===== src/rtl/key_scan_encoder_if.sv =====
// Signal bundle between the key-scan encoder and its surroundings: raw key and
// octave inputs in, debounced keys, encoded note and octave out.
interface key_scan_encoder_if;
   logic [11:0] keys_raw;
   logic [3:0]  octave_raw;
   logic [11:0] keys_db;
   logic [3:0]  note;
   logic        note_valid;
   logic [3:0]  octave;
   logic        note_change;

   modport master (
      output keys_raw, octave_raw,
      input  keys_db, note, note_valid, octave, note_change
   );

   modport slave (
      input  keys_raw, octave_raw,
      output keys_db, note, note_valid, octave, note_change
   );
endinterface


===== src/rtl/key_scan_encoder.sv =====
// 12-key piano scanner: synchronise, debounce, priority-encode the highest note.
// Define KEY_SCAN_DEBOUNCE_EN to build in the tick prescaler and per-key debounce counters.
module key_scan_encoder #(
   parameter int TICK_DIV       = 1000,
   parameter int DEBOUNCE_TICKS = 5
) (
   input logic               clk,
   input logic               rst,
   key_scan_encoder_if.slave bus
);
   logic [11:0] keys_meta_reg;
   logic [11:0] keys_sync_reg;
   logic [3:0]  oct_meta_reg;
   logic [3:0]  oct_sync_reg;
   logic [11:0] db_bits;

   // The octave clamp is folded into the second synchroniser stage to keep 2-cycle latency.
   always_ff @(posedge clk) begin
      if (rst) begin
         keys_meta_reg <= '0;
         keys_sync_reg <= '0;
         oct_meta_reg  <= '0;
         oct_sync_reg  <= '0;
      end else begin
         keys_meta_reg <= bus.keys_raw;
         keys_sync_reg <= keys_meta_reg;
         oct_meta_reg  <= bus.octave_raw;
         oct_sync_reg  <= (oct_meta_reg > 4'd8) ? 4'd8 : oct_meta_reg;
      end
   end

`ifdef KEY_SCAN_DEBOUNCE_EN
   localparam int PRE_W = $clog2(TICK_DIV);
   localparam int CNT_W = $clog2(DEBOUNCE_TICKS + 1);
   localparam logic [PRE_W-1:0] PRE_LAST = PRE_W'(TICK_DIV - 1);
   localparam logic [CNT_W-1:0] CNT_LAST = CNT_W'(DEBOUNCE_TICKS - 1);

   logic [PRE_W-1:0] pre_reg;
   logic             tick;

   // Tick is taken on the same edge the prescaler wraps, so the first one lands TICK_DIV cycles after reset.
   assign tick = (pre_reg == PRE_LAST);

   always_ff @(posedge clk) begin
      if (rst) begin
         pre_reg <= '0;
      end else if (tick) begin
         pre_reg <= '0;
      end else begin
         pre_reg <= pre_reg + 1'b1;
      end
   end

   generate
      for (genvar gi = 0; gi < 12; gi++) begin : g_key
         logic [CNT_W-1:0] cnt_reg;
         logic             db_reg;

         always_ff @(posedge clk) begin
            if (rst) begin
               cnt_reg <= '0;
               db_reg  <= 1'b0;
            end else if (keys_sync_reg[gi] == db_reg) begin
               cnt_reg <= '0;
            end else if (tick) begin
               if (cnt_reg == CNT_LAST) begin
                  db_reg  <= keys_sync_reg[gi];
                  cnt_reg <= '0;
               end else begin
                  cnt_reg <= cnt_reg + 1'b1;
               end
            end
         end

         assign db_bits[gi] = db_reg;
      end
   endgenerate
`else
   assign db_bits = keys_sync_reg;
`endif

   logic [3:0] note_reg;
   logic [3:0] note_next;
   logic       note_valid_reg;
   logic [4:0] prev_reg;
   logic       change_reg;

   // Ascending scan so the highest set bit wins; with no key down the old note is held.
   always_comb begin
      note_next = note_reg;
      for (int i = 0; i < 12; i++) begin
         if (db_bits[i]) begin
            note_next = 4'(i);
         end
      end
   end

   always_ff @(posedge clk) begin
      if (rst) begin
         note_reg       <= '0;
         note_valid_reg <= 1'b0;
         prev_reg       <= '0;
         change_reg     <= 1'b0;
      end else begin
         note_reg       <= note_next;
         note_valid_reg <= |db_bits;
         prev_reg       <= {note_valid_reg, note_reg};
         change_reg     <= ({note_valid_reg, note_reg} != prev_reg);
      end
   end

   assign bus.keys_db     = db_bits;
   assign bus.note        = note_reg;
   assign bus.note_valid  = note_valid_reg;
   assign bus.octave      = oct_sync_reg;
   assign bus.note_change = change_reg;
endmodule


===== src/flat_wrapper.sv =====
// flat-port wrapper written by rule: the top's interface ports become plain ports
module key_scan_encoder_flat 
#(
   parameter int TICK_DIV       = 1000,
   parameter int DEBOUNCE_TICKS = 5
)
  (clk, rst, bus_keys_raw, bus_octave_raw, bus_keys_db, bus_note, bus_note_valid, bus_octave, bus_note_change);
  key_scan_encoder_if bus_i ();
  input logic clk;
  input logic rst;
  input wire logic [$bits(bus_i.keys_raw)-1:0] bus_keys_raw;
  input wire logic [$bits(bus_i.octave_raw)-1:0] bus_octave_raw;
  output wire logic [$bits(bus_i.keys_db)-1:0] bus_keys_db;
  output wire logic [$bits(bus_i.note)-1:0] bus_note;
  output wire logic [$bits(bus_i.note_valid)-1:0] bus_note_valid;
  output wire logic [$bits(bus_i.octave)-1:0] bus_octave;
  output wire logic [$bits(bus_i.note_change)-1:0] bus_note_change;
  assign bus_i.keys_raw = bus_keys_raw;
  assign bus_i.octave_raw = bus_octave_raw;
  assign bus_keys_db = bus_i.keys_db;
  assign bus_note = bus_i.note;
  assign bus_note_valid = bus_i.note_valid;
  assign bus_octave = bus_i.octave;
  assign bus_note_change = bus_i.note_change;
  key_scan_encoder #(.TICK_DIV(TICK_DIV), .DEBOUNCE_TICKS(DEBOUNCE_TICKS)) u_core (.clk(clk), .rst(rst), .bus(bus_i));
endmodule

===== config.mk =====
export PLATFORM = ihp-sg13g2
export DESIGN_NAME = key_scan_encoder_flat
export DESIGN_NICKNAME = d
export VERILOG_FILES = /design/src/rtl/key_scan_encoder_if.sv /design/src/rtl/key_scan_encoder.sv /design/src/flat_wrapper.sv
export SDC_FILE = /design/constraint.sdc
export NUM_CORES = 1
export LEC_CHECK = 0
export ABC_AREA = 1
export BUFFER_PORTS_ARGS = -buffer_cell sg13g2_buf_2
export CAP_MARGIN = 30
export CORE_MARGIN = 20
export CORE_UTILIZATION = 58
export CTS_BUF_LIST = sg13g2_buf_8
export DETAILED_ROUTE_END_ITERATION = 16
export GPL_TIMING_DRIVEN = 0
export PLACE_DENSITY = 0.94
export SYNTH_ARGS = -nofsm -noshare
export SYNTH_HDL_FRONTEND = slang
export SYNTH_SLANG_ARGS = --single-unit

===== constraint.sdc =====
create_clock -name clk -period 2.09 [get_ports clk]
set_clock_uncertainty 0.2 [all_clocks]
set_input_delay 0.627 -clock clk [delete_from_list [all_inputs] [get_ports clk]]
set_output_delay 0.627 -clock clk [all_outputs]
set_load 0.02 [all_outputs]

==> results of run 1 <==
==> logic make-up after synthesis <==
| group | after synthesis | share of synthesized area |
|---|---|---|
| AOI/OAI and AO/OA | 7 | 0.0222 |
| buffers and inverters | 19 | 0.0382 |
| DFF | 43 | 0.715 |
| xor gates and xnor gates | 3 | 0.0148 |
| other | 1 | 0.00246 |
| and+or+nand+nor | 69 | 0.207 |
==> power by group <==
group          switching, uW  internal [uW]
combinational           67.5           54.6
sequential              12.6           1170
clock                    193            323
total                    273           1540
==> layer usage <==
metal   GRT usage  up-vias
Metal1          -      622
Metal2      0.160      321
Metal3     0.0634        8
Metal4          0        0
Metal5          0        -
==> through the flow <==
stage	setup slack (ns)	power, uW	area [sq um]
global placement	0.547	1300	3600
floorplan	0.795	1260	3250
global route	0.455	1880	3870
finish	0.568	1820	3870
CTS	0.541	1830	3870
detailed placement	0.370	1310	3630
==> area by class of cell <==
type	count	area share
Clock inverter	5	0.00703
Clock buffer	9	0.0548
Timing Repair Buffer	43	0.0989
Sequential cell	43	0.544
Tie cell	43	0.0806
Inverter	15	0.0216
Multi-Input combinational cell	79	0.186
Buffer	4	0.00750
==> cell usage in the layout (no fill, tap or decap), types with 3 or more instances in the layout <==
cell type  instances
nand2_1           12
inv_1             19
buf_1              8
nor2_1            11
dfrbpq_1          43
buf_2             39
nand2_2            3
buf_8              9
tiehi             43
nor2b_1           35
a21oi_1            4
nor2_2             3
==> worst register-to-register path, stage delays in order, from the launching register on <==
cell	delay, ns
dfrbpq_1	0.19
nor2_2	0.09
nand2_2	0.07
nor4_2	0.15
nand2_2	0.08
inv_2	0.04
nor2_2	0.04
nor2_1	0.06
a21oi_1	0.04
==> worst max-delay path by stage <==
stage / depth (start not counted) / slack [ns] / to
2_1_floorplan: 3 / 0.80 / u_core.bus.keys_db[0]$_SDFF_PP0_
3_3_place_gp: 4 / 0.55 / u_core.oct_meta_reg[0]$_SDFF_PP0_
3_5_place_dp: 6 / 0.37 / u_core.oct_meta_reg[2]$_SDFF_PP0_
4_1_cts: 6 / 0.54 / u_core.oct_meta_reg[2]$_SDFF_PP0_
5_1_grt: 6 / 0.46 / u_core.oct_meta_reg[1]$_SDFF_PP0_
6_report: 6 / 0.57 / u_core.oct_meta_reg[2]$_SDFF_PP0_
==> impl_metrics.tcl, run 1 <==
set metrics [dict create \
    slowest_delay_ns 0.18 \
    hold_path.class "reg2reg" \
    cp-startpoint "rst" \
    via_count 951 \
    leakage_uw 0.0839 \
    start_util 0.609 \
    yosysUniqueCellTypes 19 \
    clock_latency_ns 0.17 \
    cts_sinks 43 \
    ctsHtreeMaxLevel 3 \
    taps 0 \
    r2r-end "u_core.bus.note[1]$_SDFFE_PP0P_" \
    powerDensity_nw_per_um2 469 \
    timing.critical_path.buf_inv 5 \
    synthCells 142 \
    ys_warn_count 1 \
    netlist_area_sq_um 2940 \
    synthFlopType "dfrbpq_1" \
    area_delta_synth_final_pct 31.5 \
    finalCritPeriodShare 0.728 \
    cts_resized 0 \
    finalSetupViolCount 0 \
    path_class "in2reg" \
    finalNonFillerCells 241 \
    highest_layer "Metal4" \
    drt_iter0_drc 34 \
    reg2reg_slack_ns 1.00 \
    regArea_sq_um 2110 \
    place_hpwl_microns 3400 \
    hold_buffers 0 \
    cp-end-kind "flip-flop" \
    hold_ws_ns 0.0555 \
    totalWireLength_microns 4190 \
    worstPathMaxFanout 8 \
    diodes 0 \
    layout_min_cycle_time_ns 1.52 \
    dieWidth_microns 111 \
    avgSynthCellArea_sq_um 20.7 \
    gp_congestion 0.511 \
    drv_fanout 0 \
    drc 0 \
    slowest_stage "buf_1" \
    ys_top_cells_by_count "43 x dfrbpq_1, 35 x nor2b_1, 14 x inv_1" \
    dieArea_sq_um 12400 \
    grt_pass1_vias 979 \
    cts_setup_buffers 0 \
    drv_cap 0 \
    startpoint_type "input port" \
    antenna_found_initial 0 \
    cts_tree "built" \
    core_area_sq_um 4830 \
    wl_per_cell_microns 17.4 \
    clock.fmax_mhz 657 \
    grt_first_pass_wirelength_microns 6630 \
    r2r_start "u_core.bus.keys_db[4]$_SDFF_PP0_" \
    rr_worst_depth 8 \
    dp.cells 227 \
    hold_viol 0 \
    hp-start "u_core.keys_meta_reg[1]$_SDFF_PP0_" \
    min_to "u_core.bus.keys_db[1]$_SDFF_PP0_" \
    path_cells "buf_2, buf_1, buf_1, buf_1, buf_1, nor2b_1" \
    postRouteAntennaNets 0 \
    drive_above_1_share 0.232 \
    grt_max_degree 9 \
    tightest_slew_ns 0.176 \
    post-route-util 0.801 \
    ys_seq_area_frac 0.715 \
    cts_buffers 9 \
    clockRootBuffer "buf_8" \
    rsz0062_at_grt "no" \
    wl_metal3_microns 1310 \
    num-nets-final 256 \
    ir_worst_vdd_mv 2.74 \
    cts_buffer_depth 2 \
    dr.pass1.iters 4 \
    dr_wl_metal4_microns 54 \
    path_common_cell "buf_1" \
    fillCellCount 201 \
    synth_most_common_cell "dfrbpq_1" \
    fin_setup_tns_ns 0 \
    multi_input_area_sq_um 719 \
    io_pins 40 \
    path_clk_slew_ns 0.03 \
    yosysTopAreaCell "dfrbpq_1" \
    crit_family "buffers and inverters" \
    chipHeight_microns 111 \
    num_rows 18 \
    io_buffers 39 \
    slew_violations 0 \
    synth_area_leaders "dfrbpq_1 72%, nor2b_1 11%, nand2_1 3.0%" \
    cp.arrival_ns 1.37 \
    synth_top_area_share 0.715 \
    hold_depth 1 \
    grt_use_total 0.0525 \
    via_per_inst 3.95 \
    synth.ff_latch_count 43 \
    drt-metal2-wl_microns 2830 \
    required_ns 1.94 \
    grt_overflow 0 \
    outcome "finished, final reports clean" \
    slew_headroom 0.930 \
]
(Power assumes the default switching activity.)
==> run 2, diff against run 1 <==
- CORE_UTILIZATION: 58 -> 49
- PLACE_DENSITY: 0.94 -> 0.85
- clock period: 2.09 -> 1.4 ns (I/O delays scaled with it)
==> run 2 against run 1 <==
Register-to-register slack got worse by 0.72 ns. Largest power group unchanged. Global-route usage decreased by 0.40 points. Worst hold slack got worse by 0.0026 ns. Largest cell class unchanged. Via count increased by 6.7%. Die area increased by 12%. First-iteration DRC count increased by 44%. Critical path depth unchanged.
==> impl_metrics.tcl, run 2 (same netlist as run 1, synthesis figures left out) <==
set metrics [dict create \
    clock.fmax_mhz 782 \
    cts_buffer_depth 2 \
    dieWidth_microns 118 \
    hold_buffers 0 \
    slew_violations 0 \
    worstPathMaxFanout 8 \
    io_pins 40 \
    crit_family "buffers and inverters" \
    drive_above_1_share 0.237 \
    dieArea_sq_um 13800 \
    stdcell_area_sq_um 3870 \
    io_buffers 39 \
    cts_sinks 43 \
    grt_max_degree 9 \
    cp-end-kind "flip-flop" \
    place_hpwl_microns 3460 \
    rr_worst_depth 8 \
    clock_latency_ns 0.17 \
    drt_iter0_drc 49 \
    postPlaceCellArea_sq_um 3630 \
    setup_ws_ns 0.120 \
    gp_congestion 0.493 \
    grt_use_total 0.0485 \
    path_cells "buf_2, buf_1, buf_1, buf_1, buf_1, nor2b_1" \
    grt_pass1_vias 1059 \
    hp-start "u_core.keys_meta_reg[11]$_SDFF_PP0_" \
    hold_depth 1 \
    regArea_sq_um 2110 \
    start_util 0.531 \
    slowest_delay_ns 0.19 \
    area_delta_synth_final_pct 31.5 \
    fin_setup_tns_ns 0 \
    tightest_slew_ns 0.186 \
    path_class "in2reg" \
    r2r_start "u_core.bus.keys_db[6]$_SDFF_PP0_" \
    totalWireLength_microns 4330 \
    clockRootBuffer "buf_8" \
    drv_fanout 0 \
    chipHeight_microns 118 \
    cp.arrival_ns 1.13 \
    grt_overflow 0 \
    fillCellCount 258 \
    finalCritPeriodShare 0.914 \
    path_common_cell "buf_1" \
    antenna_found_initial 0 \
    multi_input_area_sq_um 719 \
    drc 0 \
    finalSetupViolCount 0 \
    dr.pass1.iters 4 \
    num_rows 19 \
    slew_headroom 0.926 \
    most-common-layout-cells "43 x dfrbpq_1, 43 x tiehi, 40 x buf_2" \
    taps 0 \
    layout_min_cycle_time_ns 1.28 \
    total_power_uw 2720 \
    wl_per_cell_microns 18.0 \
    hold_ws_ns 0.0529 \
    reg2reg_slack_ns 0.28 \
    path_clk_slew_ns 0.03 \
    grt_first_pass_wirelength_microns 6850 \
    diodes 0 \
    r2r-end "u_core.bus.note[0]$_SDFFE_PP0P_" \
    hold_path.class "reg2reg" \
    via_count 1015 \
    ir_worst_vdd_mv 3.49 \
    cts_tree "built" \
    crit_cells 6 \
    ctsHtreeMaxLevel 3 \
    outcome "finished, final reports clean" \
    leakage_uw 0.129 \
    required_ns 1.25 \
    num-nets-final 256 \
    rsz0062_at_grt "no" \
    postRouteAntennaNets 0 \
    startpoint_type "input port" \
    place_ws_ns -0.118 \
    slowest_stage "buf_1" \
    core_area_sq_um 5550 \
    via_per_inst 4.21 \
    powerDensity_nw_per_um2 703 \
    cts_buffers 9 \
    min_to "u_core.bus.keys_db[11]$_SDFF_PP0_" \
    hold_viol 0 \
    drv_cap 0 \
    cts_setup_buffers 0 \
    timing.critical_path.buf_inv 5 \
]
## run 2: cell count changes in the layout (fill, tap and decap cells not counted)
| cell | before | now |
|---|---|---|
| buf_2 | 39 | 40 |
| buf_1 | 8 | 7 |
## run 2: report_power, final
part | switching (uW) | internal, uW
registers | 19.4 | 1740
clock network | 298 | 482
logic | 100 | 81.8
## run 2: through the flow
step | util | std cells
4_1_cts | 0.698 | 241
3_3_place_gp | 0.649 | 223
6_report | 0.698 | 241
2_1_floorplan | - | 184
5_1_grt | 0.698 | 241
3_5_place_dp | 0.654 | 227
## run 2: what timing repair did
action,in CTS,in global routing
endpoints found under the hold margin,0,0
gates resized for setup,0,1
setup endpoints to repair,0,8
## run 2: how the worst max path moves through the flow
stage	from	end	slack [ns]
after floorplan	rst	u_core.bus.keys_db[0]$_SDFF_PP0_	0.31
after global placement	rst	u_core.oct_meta_reg[1]$_SDFF_PP0_	0.07
after detailed placement	rst	u_core.oct_meta_reg[2]$_SDFF_PP0_	-0.12
after CTS	rst	u_core.oct_meta_reg[2]$_SDFF_PP0_	0.06
after global routing	rst	u_core.oct_meta_reg[2]$_SDFF_PP0_	0.05
final	rst	u_core.bus.keys_db[0]$_SDFF_PP0_	0.12
## run 2: worst register-to-register path, delay by kind of cell (launching register included)
family,cells,stage delay (ns)
AO/OA/AOI/OAI,1,0.05
buffers and inverters,1,0.04
flip-flops,1,0.20
AND/OR/NAND/NOR,6,0.49
## run 2: layout make-up
class,count,area share
clock inverter,5,0.00703
buffer,4,0.00749
timing repair buffer,43,0.0993
sequential,43,0.544
inverter,15,0.0215
tie,43,0.0806
multi-input combinational,79,0.185
clock buffer,9,0.0548
## run 2: per-layer routing
layer / vias to the layer above / global-route usage / wire, microns
Metal1: 619 / - / -
Metal2: 386 / 0.137 / 2700
Metal3: 10 / 0.0662 / 1530
Metal4: 0 / 0 / 98
Metal5: - / 0 / 0
==> run 3, diff against run 2 <==
--- a/config.mk
+++ b/config.mk
@@ -15,4 +15,6 @@
 export GPL_TIMING_DRIVEN = 0
 export PLACE_DENSITY = 0.85
+export REMOVE_ABC_BUFFERS = 1
+export SLEW_MARGIN = 20
 export SYNTH_ARGS = -nofsm -noshare
 export SYNTH_HDL_FRONTEND = slang
==> constraint.sdc (replaced) <==
create_clock -name clk -period 1.4 [get_ports clk]
set_clock_uncertainty 0.2 [all_clocks]
set_input_delay 0.14 -clock clk [delete_from_list [all_inputs] [get_ports clk]]
set_output_delay 0.14 -clock clk [all_outputs]
set_load 0.02 [all_outputs]
==> run 3 against run 2 <==
Total power increased by 1.1%. Non-clock buffer count increased by 15. Cell count up 6.2%. Via count is 4.7% higher. Clock power is essentially flat. First-iteration DRC count down 10%. Critical endpoint is now u_core.keys_meta_reg[4]$_SDFF_PP0_. Die area unchanged. Critical path type unchanged. Register-to-register slack better by 0.04 ns. Routed wire length up 8.1%. Sequential share of layout area is 3.5 points lower. Setup slack improved by 0.010 ns. Count of clock-buffer cells in the layout unchanged. Largest power group unchanged.
==> impl_metrics.tcl, run 3 (same netlist as run 1, synthesis figures left out) <==
set metrics [dict create \
    finalCritPeriodShare 0.907 \
    grt_first_pass_wirelength_microns 7340 \
    path_class "in2reg" \
    clock.fmax_mhz 788 \
    grt_use_total 0.0502 \
    cts_buffers 9 \
    slew_violations 0 \
    cts_buffer_depth 2 \
    stdcell_area_sq_um 4140 \
    io_pins 40 \
    cp.arrival_ns 1.12 \
    r2r-end "u_core.bus.note[1]$_SDFFE_PP0P_" \
    layout_min_cycle_time_ns 1.27 \
    slew_headroom 0.930 \
    finalSetupViolCount 0 \
    cp-endpoint "u_core.keys_meta_reg[4]$_SDFF_PP0_" \
    cp-end-kind "flip-flop" \
    rr_worst_depth 8 \
    drv_cap 0 \
    required_ns 1.25 \
    fillCellCount 246 \
    wl_per_cell_microns 18.3 \
    dieWidth_microns 118 \
    cts_setup_buffers 0 \
    cts_sinks 43 \
    antenna_found_initial 0 \
    setup_ws_ns 0.131 \
    hold_viol 0 \
    start_util 0.531 \
    area_delta_synth_final_pct 40.5 \
    hold_path.class "reg2reg" \
    powerDensity_nw_per_um2 666 \
    outcome "finished, final reports clean" \
    via_count 1063 \
    io_buffers 39 \
    chipHeight_microns 118 \
    tightest_slew_ns 0.177 \
    grt_overflow 0 \
    gp_congestion 0.509 \
    drv_fanout 0 \
    reg2reg_slack_ns 0.32 \
    drive_above_1_share 0.223 \
    r2r_start "u_core.bus.keys_db[4]$_SDFF_PP0_" \
    totalWireLength_microns 4680 \
    diodes 0 \
    postPlaceCellArea_sq_um 3620 \
    ir_worst_vdd_mv 7.01 \
    drc 0 \
    most-common-layout-cells "43 x dfrbpq_1, 43 x tiehi, 40 x buf_2" \
    num-nets-final 271 \
    rsz0062_at_grt "no" \
    dr.pass1.iters 4 \
    dieArea_sq_um 13800 \
    clockRootBuffer "buf_8" \
    via_per_inst 4.15 \
    cts_tree "built" \
    postRouteAntennaNets 0 \
    path_clk_slew_ns 0.03 \
    drt_iter0_drc 44 \
    ctsHtreeMaxLevel 3 \
    taps 0 \
    place_ws_ns 0.241 \
    num_rows 19 \
    place_hpwl_microns 3470 \
    leakage_uw 0.117 \
    startpoint_type "input port" \
    cp-startpoint "rst" \
    grt_pass1_vias 1104 \
    core_area_sq_um 5550 \
    clock_latency_ns 0.17 \
    post-route-util 0.745 \
    grt_max_degree 9 \
    fin_setup_tns_ns 0 \
    worstPathMaxFanout 8 \
]
-- run 3: changes by cell type in the layout (fill, tap and decap cells not counted) --
cell           before  now
buf_1               7    5
dlygate4sd3_1       0   17
-- run 3: worst min-delay path by stage --
stage / startpoint / end / slack, ns / cells after the start
floorplan: rst / u_core.bus.keys_db[0]$_SDFF_PP0_ / -0.007 / 1
global placement: u_core.keys_meta_reg[9]$_SDFF_PP0_ / u_core.bus.keys_db[9]$_SDFF_PP0_ / 0.05 / 1
detailed placement: u_core.keys_meta_reg[0]$_SDFF_PP0_ / u_core.bus.keys_db[0]$_SDFF_PP0_ / 0.05 / 1
CTS: u_core.keys_meta_reg[4]$_SDFF_PP0_ / u_core.bus.keys_db[4]$_SDFF_PP0_ / 0.05 / 1
global route: u_core.keys_meta_reg[4]$_SDFF_PP0_ / u_core.bus.keys_db[4]$_SDFF_PP0_ / 0.05 / 1
finish: u_core.keys_meta_reg[4]$_SDFF_PP0_ / u_core.bus.keys_db[4]$_SDFF_PP0_ / 0.05 / 1
-- run 3: layer usage --
layer / track usage / up-vias / share of wire / wire [microns]
Metal1: - / 648 / - / -
Metal2: 0.152 / 413 / 0.67 / 3130
Metal3: 0.0608 / 2 / 0.33 / 1540
Metal4: 0 / 0 / 0.0019 / 9
Metal5: 0 / - / 0 / 0
-- run 3: what timing repair did --
action	in CTS	in global routing
hold endpoints to repair	17	0
hold buffers	17	0
resized for setup	0	1
endpoints found under the setup margin	0	8
-- run 3: cell type report --
class,count,area (sq um),area share
timing repair buffer,62,677,0.164
sequential,43,2110,0.509
inverter,15,83.5,0.0202
clock buffer,9,212,0.0513
clock inverter,5,27.2,0.00658
multi-input combinational,79,719,0.174
tie,43,312,0.0754
-- run 3: report_power, final --
| group | switching (uW) | internal, uW | total [uW] |
|---|---|---|---|
| logic | 103 | 106 | 209 |
| clock network | 301 | 482 | 783 |
| registers | 19.4 | 1740 | 1760 |
-- run 3: critical path: stages --
cell and delay [ns]:
dlygate4sd3_1 0.34, buf_2 0.09, buf_1 0.15, buf_2 0.16, buf_1 0.17, nor2b_1 0.06
-- run 3: stage by stage --
stage | power [uW] | hold WS (ns) | std cells
final | 2750 | 0.0515 | 256
after global routing | 2840 | 0.0522 | 256
after CTS | 2770 | 0.0504 | 256
after detailed placement | 1950 | 0.0478 | 225
after global placement | 1940 | 0.0483 | 219
after floorplan | 1880 | -0.00722 | 180
